File: src/rtl/muldiv_iter_pkg.sv
`default_nettype none
// ============================================================================
// Module      : muldiv_defs (package)
// Description : Shared state encodings, op-bit positions and default widths
//               for the iterative multiply/divide unit.
// Revision    : 1.0 - initial release
// ============================================================================
package muldiv_defs;
    localparam int c_default_width = 32;
    localparam int c_default_cnt_w = 5;

    localparam int c_op_signed_bit = 0;
    localparam int c_op_div_bit    = 1;
    localparam int c_op_w          = 2;

    typedef enum logic [1:0] {
        IDLE = 2'd0,
        CALC = 2'd1,
        FIX  = 2'd2,
        DONE = 2'd3
    } state_t;
endpackage
`default_nettype wire

File: src/rtl/muldiv_step.sv
`default_nettype none
// ============================================================================
// Module      : muldiv_step
// Description : One radix-2 iteration: shift-add multiply or restoring
//               shift-subtract divide on a 2W accumulator.
// Revision    : 1.0 - initial release
// ============================================================================
module muldiv_step
    import muldiv_defs::*;
#(
    parameter int WIDTH = c_default_width
) (
    input  logic [2*WIDTH-1:0] i_acc,
    input  logic [WIDTH-1:0]   i_operand,
    input  logic               i_op_div,
    output logic [2*WIDTH-1:0] o_acc_next
);
    logic [WIDTH:0] w_sum;
    logic [WIDTH:0] w_shift_rem;
    logic [WIDTH:0] w_diff;

    // Multiply: {partial, multiplier}; divide: {remainder, dividend/quotient}.
    always_comb begin
        w_sum       = {1'b0, i_acc[2*WIDTH-1:WIDTH]} + (i_acc[0] ? {1'b0, i_operand} : '0);
        w_shift_rem = i_acc[2*WIDTH-1:WIDTH-1];
        w_diff      = w_shift_rem - {1'b0, i_operand};
        o_acc_next  = '0;
        if (!i_op_div) begin
            o_acc_next = {w_sum, i_acc[WIDTH-1:1]};
        end else if (!w_diff[WIDTH]) begin
            o_acc_next = {w_diff[WIDTH-1:0], i_acc[WIDTH-2:0], 1'b1};
        end else begin
            o_acc_next = {w_shift_rem[WIDTH-1:0], i_acc[WIDTH-2:0], 1'b0};
        end
    end
endmodule
`default_nettype wire

File: src/rtl/muldiv_iter.sv
`default_nettype none
// ============================================================================
// Module      : muldiv_iter
// Description : Iterative signed/unsigned multiply/divide with HI/LO results,
//               busy/done handshake and pipeline cancel.
// Revision    : 1.0 - initial release
// ============================================================================
module muldiv_iter
    import muldiv_defs::*;
#(
    parameter int WIDTH = c_default_width,
    parameter int CNT_W = c_default_cnt_w
) (
    input  logic             clk,
    input  logic             rst,
    input  logic             start,
    input  logic             op_div,
    input  logic             op_signed,
    input  logic             cancel,
    input  logic [WIDTH-1:0] a,
    input  logic [WIDTH-1:0] b,
    output logic             busy,
    output logic             done,
    output logic             div_by_zero,
    output logic [WIDTH-1:0] hi,
    output logic [WIDTH-1:0] lo
);
    localparam logic [CNT_W-1:0] c_last = CNT_W'(WIDTH - 1);

    state_t             r_state;
    logic [CNT_W-1:0]   r_count;
    logic [2*WIDTH-1:0] r_acc;
    logic [WIDTH-1:0]   r_opb;
    logic               r_div;
    logic               r_neg_res;
    logic               r_neg_dvd;

    logic [c_op_w-1:0]  w_op;
    logic               w_neg_a;
    logic               w_neg_b;
    logic [WIDTH-1:0]   w_mag_a;
    logic [WIDTH-1:0]   w_mag_b;
    logic [2*WIDTH-1:0] w_acc_next;
    logic [2*WIDTH-1:0] w_prod;
    logic [WIDTH-1:0]   w_quo;
    logic [WIDTH-1:0]   w_rem;
    logic [WIDTH-1:0]   w_fix_hi;
    logic [WIDTH-1:0]   w_fix_lo;

    assign w_op    = {op_div, op_signed};
    assign w_neg_a = w_op[c_op_signed_bit] & a[WIDTH-1];
    assign w_neg_b = w_op[c_op_signed_bit] & b[WIDTH-1];
    assign w_mag_a = w_neg_a ? -a : a;
    assign w_mag_b = w_neg_b ? -b : b;

    // Remainder follows the dividend's sign; quotient/product follow a^b.
    assign w_prod   = r_neg_res ? -r_acc : r_acc;
    assign w_quo    = r_acc[WIDTH-1:0];
    assign w_rem    = r_acc[2*WIDTH-1:WIDTH];
    assign w_fix_hi = r_div ? (r_neg_dvd ? -w_rem : w_rem) : w_prod[2*WIDTH-1:WIDTH];
    assign w_fix_lo = r_div ? (r_neg_res ? -w_quo : w_quo) : w_prod[WIDTH-1:0];

    muldiv_step #(.WIDTH(WIDTH)) u_step (
        .i_acc      (r_acc),
        .i_operand  (r_opb),
        .i_op_div   (r_div),
        .o_acc_next (w_acc_next)
    );

    always_ff @(posedge clk or negedge rst) begin
        if (!rst) begin
            r_state     <= IDLE;
            r_count     <= '0;
            r_acc       <= '0;
            r_opb       <= '0;
            r_div       <= 1'b0;
            r_neg_res   <= 1'b0;
            r_neg_dvd   <= 1'b0;
            busy        <= 1'b0;
            done        <= 1'b0;
            div_by_zero <= 1'b0;
            hi          <= '0;
            lo          <= '0;
        end else begin
            case (r_state)
                IDLE, DONE: begin
                    r_state <= IDLE;
                    busy    <= 1'b0;
                    done    <= 1'b0;
                    if (start && !cancel) begin
                        div_by_zero <= 1'b0;
                        if (w_op[c_op_div_bit] && (b == '0)) begin
                            r_state     <= DONE;
                            done        <= 1'b1;
                            div_by_zero <= 1'b1;
                            hi          <= a;
                            lo          <= '1;
                        end else begin
                            r_state   <= CALC;
                            busy      <= 1'b1;
                            r_count   <= '0;
                            r_div     <= w_op[c_op_div_bit];
                            r_acc     <= {{WIDTH{1'b0}}, w_mag_a};
                            r_opb     <= w_mag_b;
                            r_neg_res <= w_neg_a ^ w_neg_b;
                            r_neg_dvd <= w_neg_a;
                        end
                    end
                end
                CALC: begin
                    if (cancel) begin
                        r_state <= IDLE;
                        busy    <= 1'b0;
                    end else begin
                        r_acc   <= w_acc_next;
                        r_count <= r_count + CNT_W'(1);
                        if (r_count == c_last) begin
                            r_state <= FIX;
                        end
                    end
                end
                FIX: begin
                    r_state <= cancel ? IDLE : DONE;
                    busy    <= 1'b0;
                    if (!cancel) begin
                        done <= 1'b1;
                        hi   <= w_fix_hi;
                        lo   <= w_fix_lo;
                    end
                end
                default: begin
                    r_state <= IDLE;
                    busy    <= 1'b0;
                    done    <= 1'b0;
                end
            endcase
        end
    end
endmodule
`default_nettype wire

File: config.mk
export PLATFORM = ihp-sg13g2
export DESIGN_NAME = muldiv_iter
export DESIGN_NICKNAME = d
export VERILOG_FILES = /design/src/rtl/muldiv_iter_pkg.sv /design/src/rtl/muldiv_step.sv /design/src/rtl/muldiv_iter.sv
export SDC_FILE = /design/constraint.sdc
export NUM_CORES = 1
export LEC_CHECK = 0
export ABC_AREA = 1
export BUFFER_PORTS_ARGS = -buffer_cell sg13g2_buf_2
export CAP_MARGIN = 20
export CORE_AREA = 22 22 296 299
export CTS_BUF_LIST = sg13g2_buf_4 sg13g2_buf_8 sg13g2_buf_16
export DETAILED_ROUTE_END_ITERATION = 12
export DIE_AREA = 0 0 318 321
export GPL_TIMING_DRIVEN = 0
export PLACE_DENSITY_LB_ADDON = 0.12
export RECOVER_POWER = 100
export SLEW_MARGIN = 15
export SYNTH_ARGS = -nofsm -noshare
export SYNTH_HDL_FRONTEND = slang
export SYNTH_HIERARCHICAL = 1
export SYNTH_SLANG_ARGS = --single-unit
export TNS_END_PERCENT = 30
File: constraint.sdc
create_clock -name clk -period 5.7 [get_ports clk]
set_input_delay 0.57 -clock clk [delete_from_list [all_inputs] [get_ports clk]]
set_output_delay 0.57 -clock clk [all_outputs]
set_load 0.02 [all_outputs]
### Yosys cells after proc, flatten, opt, wreduce, memory -nomap -nowiden

Index checks and enable logic that the tools add are counted.
W data, S select, Z words.

* register bits: 173
* output and inout bits: 67
* input bits: 70
* word-level logic and storage cells: 88

* multiplexer cells: 40
* $add $sub $neg: 8
* eq/ne operators: 11
* reduce and logical (&&, ||, !) cells: 13
* bitwise operators: 4

Operators by type and width (number)
* $mux W32: 13
* $mux W64: 6
* $neg A32 Y32: 4
* $pmux W32 S2: 2
* $pmux W64 S2: 1
* $neg A64 Y64: 1
* $add A32 B33 Y33: 1
* $sub A33 B32 Y33: 1
* $logic_not A32 Y1: 1
* $mux W5: 3
* $ne A2 B2 Y1 const B: 6
* $mux W2: 5
* $pmux W5 S2: 1
* $reduce_and A4 Y1: 2
* $mux W1: 6
* $pmux W2 S3: 1
* $add A5 B1 Y5 const B: 1
* $eq A5 B5 Y1 const B: 1
* $eq A2 B2 Y1 const B: 2
* $reduce_and A2 Y1: 2
* $reduce_bool A2 Y1: 2
* $ne A3 B3 Y1 const B: 1
* $pmux W1 S3: 1
* $reduce_and A3 Y1: 1
* other kinds (9): 11

### Logic depth before layout (Yosys ltp)

Gate-level depths: netlist (run 1).

* depth in word-level cells: 5
* depth in mapped cells: 44
* mapped depth without buffers: 43

### By module

The synthesis (run 1) kept the hierarchy.

Modules (own cells, without submodules)
* muldiv_iter: area each 19020.0 µm², seq. area each 8475.1 µm², times used 1, cells an instance 1432
* muldiv_step: area each 6892.3 µm², seq. area each 0.0 µm², times used 1, cells an instance 788

### Least setup slack after synthesis (run 1)

OpenSTA, ideal clock, no wires.

* path kind: register to register
* start: reg r_acc[0]
* end: reg r_acc[63]
* setup slack: 2.715 ns
* period minus slack after synthesis: 2.985 ns
* data required time: 5.572 ns
* arrival time: 2.857 ns
* buffers on the path: 0
* cell stages (with the launch flop): 37
* library setup time: 0.128 ns
* cells stage by stage: dfrbpq_1 > inv_8 > nor3_2 > a21oi_2 > nand2_2 > nand3_1 > nand2_2 > nand2_2 > nand2_2 > nand3_1 > nand2_2 > nand3b_1 > nand2_2 > nand3b_1 > nand2_2 > nand3_1 > nand2_2 > nand3_1 > nand2_2 > nand3_1 > nand2_2 > nand3_1 > nand2_2 > nand3_1 > nand2_2 > nand3_1 > nand2_2 > nand3_1 > nand2_2 > nand3_1 > nand2_2 > nand3_1 > nand2_2 > a21oi_1 > a21oi_1 > nand2_1 > o21ai_1

* longest elaborated chain between the ends: 5

RTL lines
* start: declaration: RTL line muldiv_iter.sv:32 `logic [2*WIDTH-1:0] r_acc;`
* start signal: assignment: RTL line muldiv_iter.sv:103 `r_acc <= {{WIDTH{1'b0}}, w_mag_a};`
* start signal: assignment: RTL line muldiv_iter.sv:115 `r_acc <= w_acc_next;`
* $mux W32: RTL line muldiv_step.sv:24 `w_sum = {1'b0, i_acc[2*WIDTH-1:WIDTH]} + (i_acc[0] ? {1'b0, i_operand} : '0);`
* $add A32 B33 Y33: RTL line muldiv_step.sv:24
* $mux W64: RTL line muldiv_step.sv:28 `if (!i_op_div) begin`
* named net w_acc_next[63]: RTL line muldiv_iter.sv:43 `logic [2*WIDTH-1:0] w_acc_next;`
* $mux W64: RTL line muldiv_iter.sv:111 `if (cancel) begin`
* $pmux W64 S2: RTL line muldiv_iter.sv:85 `case (r_state)`

The timed path passes the listed nets, and every way through them passes these cells. The select of a mux whose other input is x is not followed.
A chain may end at the register's enable or synchronous reset.

### Worst setup path in the final report (run 1)

* start: in b[0]
* end: reg hi[4]

* longest elaborated chain between the ends: 4

RTL lines
* start: declaration: RTL line muldiv_iter.sv:21 `input logic [WIDTH-1:0] b,`
* $logic_not A32 Y1: RTL line muldiv_iter.sv:92 `if (w_op[c_op_div_bit] && (b == '0)) begin`
* $logic_and A1 B1 Y1: RTL line muldiv_iter.sv:92
* $ne A2 B2 Y1 (no source line)
* $reduce_and A4 Y1 (no source line)
* end signal: assignment: RTL line muldiv_iter.sv:127 `hi <= w_fix_hi;`
* end: declaration: RTL line muldiv_iter.sv:25 `output logic [WIDTH-1:0] hi,`

Every way passes these cells.

==> key figures, run 1 <==
Place
  – HPWL Detailed: 69400 um
  – Port bufs: 136
  – Dpl cell area: 28100 um2
  – GP Congestion: 0.514

Setup path
  – Kind of critical path: in -> reg
  – Crit-path slowest cell: nor3_1
  – CP Max Fanout: 8
  – Worst path required time: 5.96 ns
  – CP top delay family: simple AND/OR/NAND/NOR gates
  – Worst path bufs/invs: 7
  – Crit-path max cell delay: 0.41 ns
  – Worst path arrival time: 5.01 ns
  – Startpoint types: input port
  – Crit end category: register
  – Most used cell, CP: buf_1

CTS
  – TritonCTS clock tree: done
  – Cts hold-fix bufs: 0
  – Resized cells post-CTS: 0
  – CTS sink count: 173
  – CTS Buf Count: 49
  – Max Buffers Root-to-Sink: 3
  – Setup Fix Bufs, Post-CTS: 0
  – Worst-Skew Late Latency: 0.39 ns
  – Register clock-pin slew on the reported worst setup and hold paths: 0.03 ns
  – H-tree depth: 5
  – Clock Tree Root: buf_8

Timing
  – Max-fanout violation count: 1
  – Slew HR: 75.6%
  – Slew Viols, Final: 0
  – Fin. Hold Viols: 0
  – Worst slew pin tran: 0.612 ns
  – Final setup vio count: 0
  – Fmax: 0.211 GHz
  – Unrepaired setup endpoints after global routing: false
  – Final critical-path share of the clock period: 83.3%
  – Worst Skew: 0.00977 ns
  – Minimum clock period: 4.75 ns
  – Setup Total Neg Slack: 0 ns
  – Hold WS: 0.292 ns

Run status
  – Failing checks: max-fanout violations
  – Outcome: finished with violations

Yosys
  – Count leader, synth: nand2_1
  – Post-synthesis sequential area ratio: 32.7%
  – Biggest area consumer among synthesized cells: dfrbpq_1
  – Syn Inst Count: 2220
  – Synth top area share: 32.7%
  – Post-synth top cells: nand2_1 (484), o21ai_1 (294), inv_1 (271)
  – Synth Area per Inst: 11.7 um2
  – Netlist Area Pre-Place: 25900 um2
  – Ranking of synthesized cells by area: dfrbpq_1 (33%), nand2_1 (14%), o21ai_1 (10%)
  – Synth unique cells: 33
  – Mapped Nets: 2290
  – Synth warn: 4
  – Synth Flop Type: dfrbpq_1
  – FF+latch count, synth: 173

Min path
  – Worst Hold Class: reg -> reg

Floorplanning
  – Num ports: 137
  – Die height: 321 um
  – Tap Count: 0
  – Core area: 75500 um2
  – Row cnt: 73
  – Die area: 102000 um2
  – Starting Density: 34.3%
  – Die width: 318 um

Drt
  – Post-route ant nets: 0
  – Drt drc: 0
  – Via count: 16300
  – Iteration-0 DRC Markers: 1057
  – Vias per cell: 6.41
  – Drt first pass iters: 4
  – WL/cell: 32.6 um
  – Total wire length: 82800 um

Pwr
  – Power Dens Cells: 276 nW/um2
  – Leakage Power: 2980 nW
  – Max IR drop VDD: 8.91 mV
  – Total power: 8.11 mW

Job
  – Max Cap Viol: 0

Cells and area
  – Fin nets: 2602
  – Fin area: 29300 um2
  – Share of cells above drive strength 1: 7.90%
  – Synth-to-Final Area Change: 13.2%
  – Inserted Diodes: 0
  – Post-layout utilization of the core: 38.9%

Global route
  – Aggregate global routing overflow: 0
  – Largest net degree at the start of global routing: 17
  – All-layer global routing usage: 10.5%
  – Number of global-route vias before repair: 15800
  – First-pass GRT wire length: 120000 um
  – Antenna violations before repair: 0
==> worst paths after layout <==
check                           slack, ns  depth (start not counted)        end       from
min in group asynchronous            0.72                          2  r_acc[46]        rst
worst max-delay path                 0.95                         25      hi[4]       b[0]
worst min-delay path                 0.29                          2     lo[12]     lo[12]
worst max register to register       1.05                         44  r_acc[39]  r_acc[31]
worst min register to register       0.29                          2     lo[12]     lo[12]
max in group asynchronous            4.10                          5      hi[3]        rst
==> stage by stage <==
| stage | cells | setup slack (ns) |
|---|---|---|
| floorplan | 2220 | 2.72 |
| global route | 2543 | 0.412 |
| detailed placement | 2481 | 1.31 |
| global placement | 2356 | 1.72 |
| finish | 2543 | 0.955 |
| CTS | 2543 | 1.32 |
==> final cells by class <==
| type | instances | area, um2 |
|---|---|---|
| repair buffers | 261 | 2020 |
| flip-flops and latches | 173 | 8480 |
| inverters | 281 | 1570 |
| clock inverters | 13 | 70.8 |
| clock buffers | 49 | 1500 |
| plain buffers | 100 | 956 |
| multi-input cells | 1666 | 14800 |
| fillers | 5107 | 46200 |
==> routing by layer <==
layer	vias to the layer above	routed length (um)	track usage (%)	part of all wire, %
Metal5	-	60	0	0.072
Metal4	8	6300	1.15	7.6
Metal3	628	35200	16.1	43
Metal2	7660	41200	25.9	50
Metal1	8012	-	-	-
==> cells by family (layout without fill, tap and decap cells) <==
family          count (synthesis)  in the layout  synth area share, %
simple gates                 1040           1040                 33.1
xor+xnor                       88             88                 4.93
mux                             1              1               0.0700
compound gates                537            537                 19.1
flops                         173            173                 32.7
buf+inv                       381            704                 10.1
==> worst min-delay path, stage by stage (launching register included) <==
cell and delay (ns):
dfrbpq_1 0.17, inv_1 0.03, o21ai_1 0.05
==> power breakdown <==
| group | total, mW | switching [mW] | internal, mW |
|---|---|---|---|
| registers | 2.75 | 0.355 | 2.40 |
| logic | 4.06 | 2.70 | 1.36 |
| clock network | 1.30 | 0.453 | 0.842 |
==> sequential cells by signal, indices dropped and copies added, names as in the netlist <==
name	flops
r_count	5
r_state	2
r_opb	32
r_acc	64
lo	32
r_neg_res	1
hi	32
r_neg_dvd	1
r_div	1
done	1
busy	1
div_by_zero	1
==> placed cells by master (no fill, tap or decap) <==
cell type	netlist	routed
nand2_2	37	34
nand3b_1	27	27
buf_8	13	44
buf_16	0	16
nor2_1	173	175
dfrbpq_1	173	173
a21oi_1	212	213
buf_1	51	270
xor2_1	23	23
buf_2	27	75
a21oi_2	2	1
nor2b_1	30	30
xnor2_1	65	65
inv_1	271	284
a22oi_1	26	26
inv_2	7	7
and2_1	2	2
nand2_1	484	487
nand3_1	136	136
nand2b_1	45	46
nor2_2	10	8
inv_4	2	2
nor4_1	6	6
a21o_1	3	3
nand4_1	17	17
inv_8	1	1
nor2b_2	1	1
nor3_2	11	6
buf_4	9	5
mux2_1	1	1
o21ai_1	294	294
nand2b_2	2	1
nor3_1	53	58
and3_1	6	6
(Power assumes the default switching activity.)
==> run 2, diff against run 1 <==
==> constraint.sdc (replaced) <==
create_clock -name clk -period 4.1 [get_ports clk]
set_input_delay 0.41 -clock clk [delete_from_list [all_inputs] [get_ports clk]]
set_output_delay 0.41 -clock clk [all_outputs]
set_load 0.02 [all_outputs]
==> run 2 against run 1 <==
  * The flow still finishes with violations (max-fanout violations)
  * Cell area increased by 1.3%
  * Sequential cell count stayed put
  * Clock power rose by 38%
  * Final cell count rose by 0.31%
  * Largest power group unchanged
==> key figures, run 2 (synthesis gave the netlist of run 1 again) <==
Timing
  – Slew HR: 75.6% (about the same)
  – Worst Skew: 0.00861 ns (-0.00116 ns)
  – Fin. Hold Viols: 0 (unchanged)
  – Minimum clock period: 3.75 ns
  – Slew Viols, Final: 0 (unchanged)
  – Final critical-path share of the clock period: 91.5%
  – Worst slew pin tran: 0.612 ns (+0.000286 ns)
  – Fmax: 0.267 GHz
  – Max-fanout violation count: 1 (unchanged)
  – Unrepaired setup endpoints after global routing: true
  – Final setup vio count: 0 (unchanged)

Job
  – Max Cap Viol: 0 (unchanged)

Place
  – GP Congestion: 0.514 (unchanged)
  – HPWL Detailed: 69400 um (unchanged)
  – Port bufs: 136 (unchanged)
  – Dpl cell area: 28100 um2 (unchanged)

Global route
  – Aggregate global routing overflow: 0 (unchanged)
  – Number of global-route vias before repair: 15800 (+0.063%)
  – Antenna violations before repair: 0 (unchanged)
  – First-pass GRT wire length: 120000 um (about the same)
  – Largest net degree at the start of global routing: 17 (unchanged)
  – All-layer global routing usage: 10.5% (about the same)

Setup path
  – Crit-path max cell delay: 0.31 ns (-0.10 ns)
  – Worst path arrival time: 4.00 ns (-1.01 ns)
  – Crit-path slowest cell: nand3_1
  – Crit end category: register
  – Most used cell, CP: nor3_2
  – Startpoint types: input port
  – Kind of critical path: in -> reg
  – Worst path required time: 4.35 ns (-1.61 ns)
  – CP Max Fanout: 8 (unchanged)

CTS
  – Max Buffers Root-to-Sink: 3 (unchanged)
  – CTS Buf Count: 49 (unchanged)
  – Clock Tree Root: buf_8
  – Cts hold-fix bufs: 0 (unchanged)
  – H-tree depth: 5 (unchanged)
  – Register clock-pin slew on the reported worst setup and hold paths: 0.03 ns (about the same)
  – CTS sink count: 173 (unchanged)
  – TritonCTS clock tree: done
  – Worst-Skew Late Latency: 0.39 ns (about the same)

Drt
  – WL/cell: 32.5 um (-0.25%)
  – Metal4 wire len: 6210 um (-1.5%)
  – Post-route ant nets: 0 (unchanged)
  – Via count: 16300 (+0.21%)
  – Vias per cell: 6.41 (-0.11%)
  – Total wire length: 82900 um (about the same)
  – Drt first pass iters: 5 (+1)
  – Drt drc: 0 (unchanged)
  – Iteration-0 DRC Markers: 1000 (-5.4%)
  – Post-route Metal2 wirelength: 41400 um (+0.41%)
  – Metal3 wire length: 35300 um (+0.10%)

Pwr
  – Switch share: 43.0% (-0.29 points)
  – Power Dens Cells: 386 nW/um2 (+40%)
  – Max IR drop VDD: 10.9 mV (+23%)
  – Total power: 11.5 mW (+42%)
  – Leakage Power: 2960 nW (-0.43%)
  – Switching component of the power: 4.94 mW (+41%)
  – Logic gate share of total power: 51.0% (+0.9 points)
  – Power Internal: 6.54 mW (+42%)
  – Clock power share: 15.7% (-0.3 points)
  – Reg power frac: 33.3% (-0.6 points)

Cells and area
  – Fin area: 29700 um2 (+1.3%)
  – Flip-flop and latch area: 8480 um2 (+0.11%)
  – Inserted Diodes: 0 (unchanged)
  – Number of flip-flops in the largest register: 64 (unchanged)
  – Multi-input logic area: 14900 um2 (+0.76%)
  – Fillers: 5072 (-0.69%)
  – Synth-to-Final Area Change: 14.7%
  – Fin nets: 2610 (+0.31%)
  – Share of cells above drive strength 1: 10.5% (+2.6 points)
  – Most frequent cells in the layout: nand2_1 (476), o21ai_1 (294), inv_1 (282)
  – Largest register by flop count: r_acc
  – Commonest non-fill, non-tap cell in the layout: nand2_1

Floorplanning
  – Core area: 75500 um2 (unchanged)
  – Die area: 102000 um2 (unchanged)
  – Num ports: 137 (unchanged)
  – Die width: 318 um (unchanged)
  – Starting Density: 34.3% (unchanged)
  – Row cnt: 73 (unchanged)
  – Die height: 321 um (unchanged)
  – Tap Count: 0 (unchanged)

Min path
  – Worst Hold Class: in -> reg

Run status
  – Failing checks: max-fanout violations
  – Outcome: finished with violations
==> run 2: cell types whose count changed in the layout (fill, tap and decap cells not counted), sizes merged <==
cell | previous run | this run
buf | 410 | 418
==> run 2: routing by layer <==
metal	vias up	track usage [%]	share of wire, %
Metal1	8023	-	-
Metal2	7722	25.9	50
Metal4	4	1.15	7.5
Metal3	593	16.1	43
Metal5	-	0	0.0024
==> run 2: worst paths after layout <==
kind                            startpoint   endpoint  slack, ns  cells after the start
worst max-delay path                  b[0]     lo[31]       0.35                     25
worst min-delay path                op_div      r_div       0.23                      3
worst max register to register   r_acc[31]  r_acc[39]       0.37                     45
worst min register to register      lo[12]     lo[12]       0.29                      2
max in group asynchronous              rst      hi[0]       2.60                      5
min in group asynchronous              rst  r_acc[46]       0.57                      2
==> run 2: power by group through the flow <==
stage,Clock [mW],Combinational [mW],Sequential (mW)
final,1.80,5.86,3.82
after global routing,1.90,6.48,3.90
after CTS,1.82,5.74,3.83
after detailed placement,0,5.70,3.85
after global placement,0,5.34,3.87
after floorplan,0,3.62,3.85
==> run 2: timing repair <==
item / 4_1_cts / 5_1_grt
endpoints found under the hold margin: 0 / 0
pin swaps: 0 / 5
resized for setup: 7 / 31
gates cloned: 0 / 0
setup endpoints to repair: 26 / 48
setup buffers: 0 / 8
==> run 2: final cells by class <==
class	count	share of cell area [%]
plain buffers	100	3.57
repair buffers	269	7.27
inverters	281	5.28
clock inverters	13	0.238
flip-flops and latches	173	28.6
clock buffers	49	5.06
multi-input cells	1666	50.0
==> run 2: stage by stage <==
stage                     setup TNS (ns)  setup slack [ns]  hold slack [ns]  utilization [%]  std cells
after detailed placement           -7.64            -0.274            0.285             37.2       2481
final                                  0             0.349            0.225             39.4       2551
after CTS                              0            0.0292            0.200             39.3       2543
after global routing             -0.0541           -0.0386            0.191             39.4       2551
after floorplan                        0              1.12            0.268                -       2220
after global placement                 0             0.282            0.284             36.0       2356
==> run 2: worst max-delay path, delay by kind of cell <==
family | cells | cell delay (ns)
compound gates | 2 | 0.26
simple gates | 16 | 2.31
buf+inv | 7 | 0.99
==> run 3, diff against run 2 <==
==> constraint.sdc (replaced) <==
create_clock -name clk -period 4.5 [get_ports clk]
set_input_delay 0.45 -clock clk [delete_from_list [all_inputs] [get_ports clk]]
set_output_delay 0.45 -clock clk [all_outputs]
set_load 0.02 [all_outputs]
==> run 3 against run 2 <==
  * The flow still finishes with violations (max-fanout violations)
  * Highest routed layer unchanged
  * Non-clock buffer count decreased by 8
  * Sequential cell count unchanged
  * Routed wire length about the same
  * Critical path type unchanged
  * Global-route usage about the same
==> key figures, run 3 (synthesis gave the netlist of run 1 again) <==
CTS
  – Clock Tree Root: buf_8
  – Worst-Skew Late Latency: 0.39 ns (about the same)
  – Cts hold-fix bufs: 0 (unchanged)
  – Register clock-pin slew on the reported worst setup and hold paths: 0.03 ns (about the same)
  – TritonCTS clock tree: done
  – Max Buffers Root-to-Sink: 3 (unchanged)
  – CTS sink count: 173 (unchanged)
  – CTS Buf Count: 49 (unchanged)
  – H-tree depth: 5 (unchanged)
  – Setup Fix Bufs, Post-CTS: 0 (unchanged)

Drt
  – Via count: 16300 (-0.28%)
  – Metal3 wire length: 35300 um (+0.12%)
  – Metal4 wire len: 5870 um (-5.5%)
  – Total wire length: 82900 um (about the same)
  – Vias per cell: 6.41 (about the same)
  – Post-route Metal2 wirelength: 41700 um (+0.67%)
  – Post-route ant nets: 0 (unchanged)
  – Iteration-0 DRC Markers: 1085 (+8.5%)
  – Drt drc: 0 (unchanged)
  – Drt first pass iters: 5 (unchanged)
  – WL/cell: 32.6 um (+0.29%)

Timing
  – Hold WS: 0.265 ns (+0.0397 ns)
  – Max-fanout violation count: 1 (unchanged)
  – Setup Total Neg Slack: 0 ns (unchanged)
  – Final critical-path share of the clock period: 90.1%
  – Slew Viols, Final: 0 (unchanged)
  – Final setup vio count: 0 (unchanged)
  – Unrepaired setup endpoints after global routing: false
  – Worst Skew: 0.0112 ns (+0.00258 ns)
  – Slew HR: 75.2% (-0.39 points)
  – Fmax: 0.247 GHz
  – Minimum clock period: 4.05 ns
  – Worst slew pin tran: 0.622 ns (+0.00985 ns)
  – Fin. Hold Viols: 0 (unchanged)

Floorplanning
  – Starting Density: 34.3% (unchanged)
  – Num ports: 137 (unchanged)
  – Row cnt: 73 (unchanged)
  – Tap Count: 0 (unchanged)
  – Core area: 75500 um2 (unchanged)
  – Die height: 321 um (unchanged)
  – Die width: 318 um (unchanged)
  – Die area: 102000 um2 (unchanged)

Place
  – Port bufs: 136 (unchanged)
  – GP Congestion: 0.514 (unchanged)
  – HPWL Detailed: 69400 um (unchanged)

Pwr
  – Logic gate share of total power: 50.3% (-0.7 points)
  – Leakage Power: 2970 nW (+0.27%)
  – Power Internal: 5.87 mW (-10%)
  – Switch share: 43.2% (+0.15 points)
  – Switching component of the power: 4.46 mW (-9.7%)
  – Reg power frac: 33.7% (+0.4 points)
  – Power Dens Cells: 351 nW/um2 (-9.2%)
  – Clock power share: 15.9% (+0.2 points)
  – Max IR drop VDD: 9.92 mV (-9.2%)

Setup path
  – Crit end category: register
  – Stages on the worst setup path: 25 (unchanged)
  – Critical path origin: b[0]
  – Crit-path slowest cell: nor3_1
  – Startpoint types: input port
  – Crit-path max cell delay: 0.38 ns (+0.07 ns)
  – Worst path bufs/invs: 7 (unchanged)
  – R2R Path End: hi[20]
  – Kind of critical path: in -> reg
  – CP top delay family: simple AND/OR/NAND/NOR gates
  – Worst path required time: 4.76 ns (+0.41 ns)
  – CP Max Fanout: 8 (unchanged)
  – CP endpoint: hi[4]
  – R2R setup slack: 0.47 ns (+0.10 ns)
  – R2R cell count: 24 (-47%)
  – Worst path arrival time: 4.32 ns (+0.32 ns)
  – Crit Reg-Reg Startpoint: r_acc[0]

Global route
  – Largest net degree at the start of global routing: 17 (unchanged)
  – First-pass GRT wire length: 120000 um (about the same)
  – Aggregate global routing overflow: 0 (unchanged)
  – All-layer global routing usage: 10.5% (about the same)
  – Number of global-route vias before repair: 15800 (-0.063%)
  – Antenna violations before repair: 0 (unchanged)

Min path
  – Worst Hold Class: in -> reg

Cells and area
  – Largest register by flop count: r_acc
  – Flip-flop and latch area: 8480 um2 (about the same)
  – Fillers: 5102 (+0.59%)
  – Fin nets: 2602 (-0.31%)
  – Commonest non-fill, non-tap cell in the layout: nand2_1
  – Most frequent cells in the layout: nand2_1 (488), o21ai_1 (294), inv_1 (283)
  – Multi-input logic area: 14800 um2 (-0.52%)
  – Share of cells above drive strength 1: 8.77% (-1.7 points)
  – Inserted Diodes: 0 (unchanged)
  – Synth-to-Final Area Change: 13.6%
  – Number of flip-flops in the largest register: 64 (unchanged)

Job
  – Max Cap Viol: 0 (unchanged)

Run status
  – Failing checks: max-fanout violations
  – Outcome: finished with violations
-- run 3: power by group through the flow --
stage,clock (mW),sequential (mW),combinational (mW)
after floorplan,0,3.51,3.29
final,1.65,3.49,5.20
after detailed placement,0,3.51,5.20
after global routing,1.73,3.56,5.78
after CTS,1.65,3.49,5.22
after global placement,0,3.53,4.87
-- run 3: worst min-delay path, stage by stage --
cell and delay [ns]:
buf_2 0.06, inv_1 0.05, o21ai_1 0.06
-- run 3: area by class of cell --
cell class                 instances  area share (%)
clock inverter                    13           0.240
multi-input combinational       1666            50.2
sequential                       173            28.8
timing repair buffer             261            6.94
inverter                         281            5.32
clock buffer                      49            5.11
buffer                           100            3.38
-- run 3: worst min-delay path by stage --
stage | from | to | cells past startpoint
finish | op_div | r_div | 3
floorplan | r_neg_dvd | r_neg_dvd | 2
detailed placement | div_by_zero | div_by_zero | 2
CTS | op_div | r_div | 3
global route | op_div | r_div | 3
global placement | div_by_zero | div_by_zero | 2
-- run 3: metal layers --
layer | part of all wire [%] | vias to the layer above | GRT usage, %
Metal4 | 7.1 | 2 | 1.15
Metal3 | 43 | 559 | 16.1
Metal2 | 50 | 7720 | 25.9
Metal1 | - | 8015 | -
Metal5 | 0.0024 | - | 0
-- run 3: per-stage QoR --
| step | cells | setup WS (ns) | instance area, um2 | power (mW) | utilization (%) |
|---|---|---|---|---|---|
| 2_1_floorplan | 2220 | 1.52 | 25900 | 6.80 | - |
| 3_3_place_gp | 2356 | 0.642 | 27100 | 8.40 | 36.0 |
| 3_5_place_dp | 2481 | 0.126 | 28100 | 8.70 | 37.2 |
| 4_1_cts | 2543 | 0.121 | 29600 | 10.4 | 39.2 |
| 5_1_grt | 2543 | 0.0250 | 29400 | 11.1 | 39.0 |
| 6_report | 2543 | 0.447 | 29400 | 10.3 | 39.0 |
-- run 3: repair_timing --
item / in CTS / in global routing
hold endpoints to repair: 0 / 0
gates resized for setup: 0 / 12
setup endpoints to repair: 0 / 27
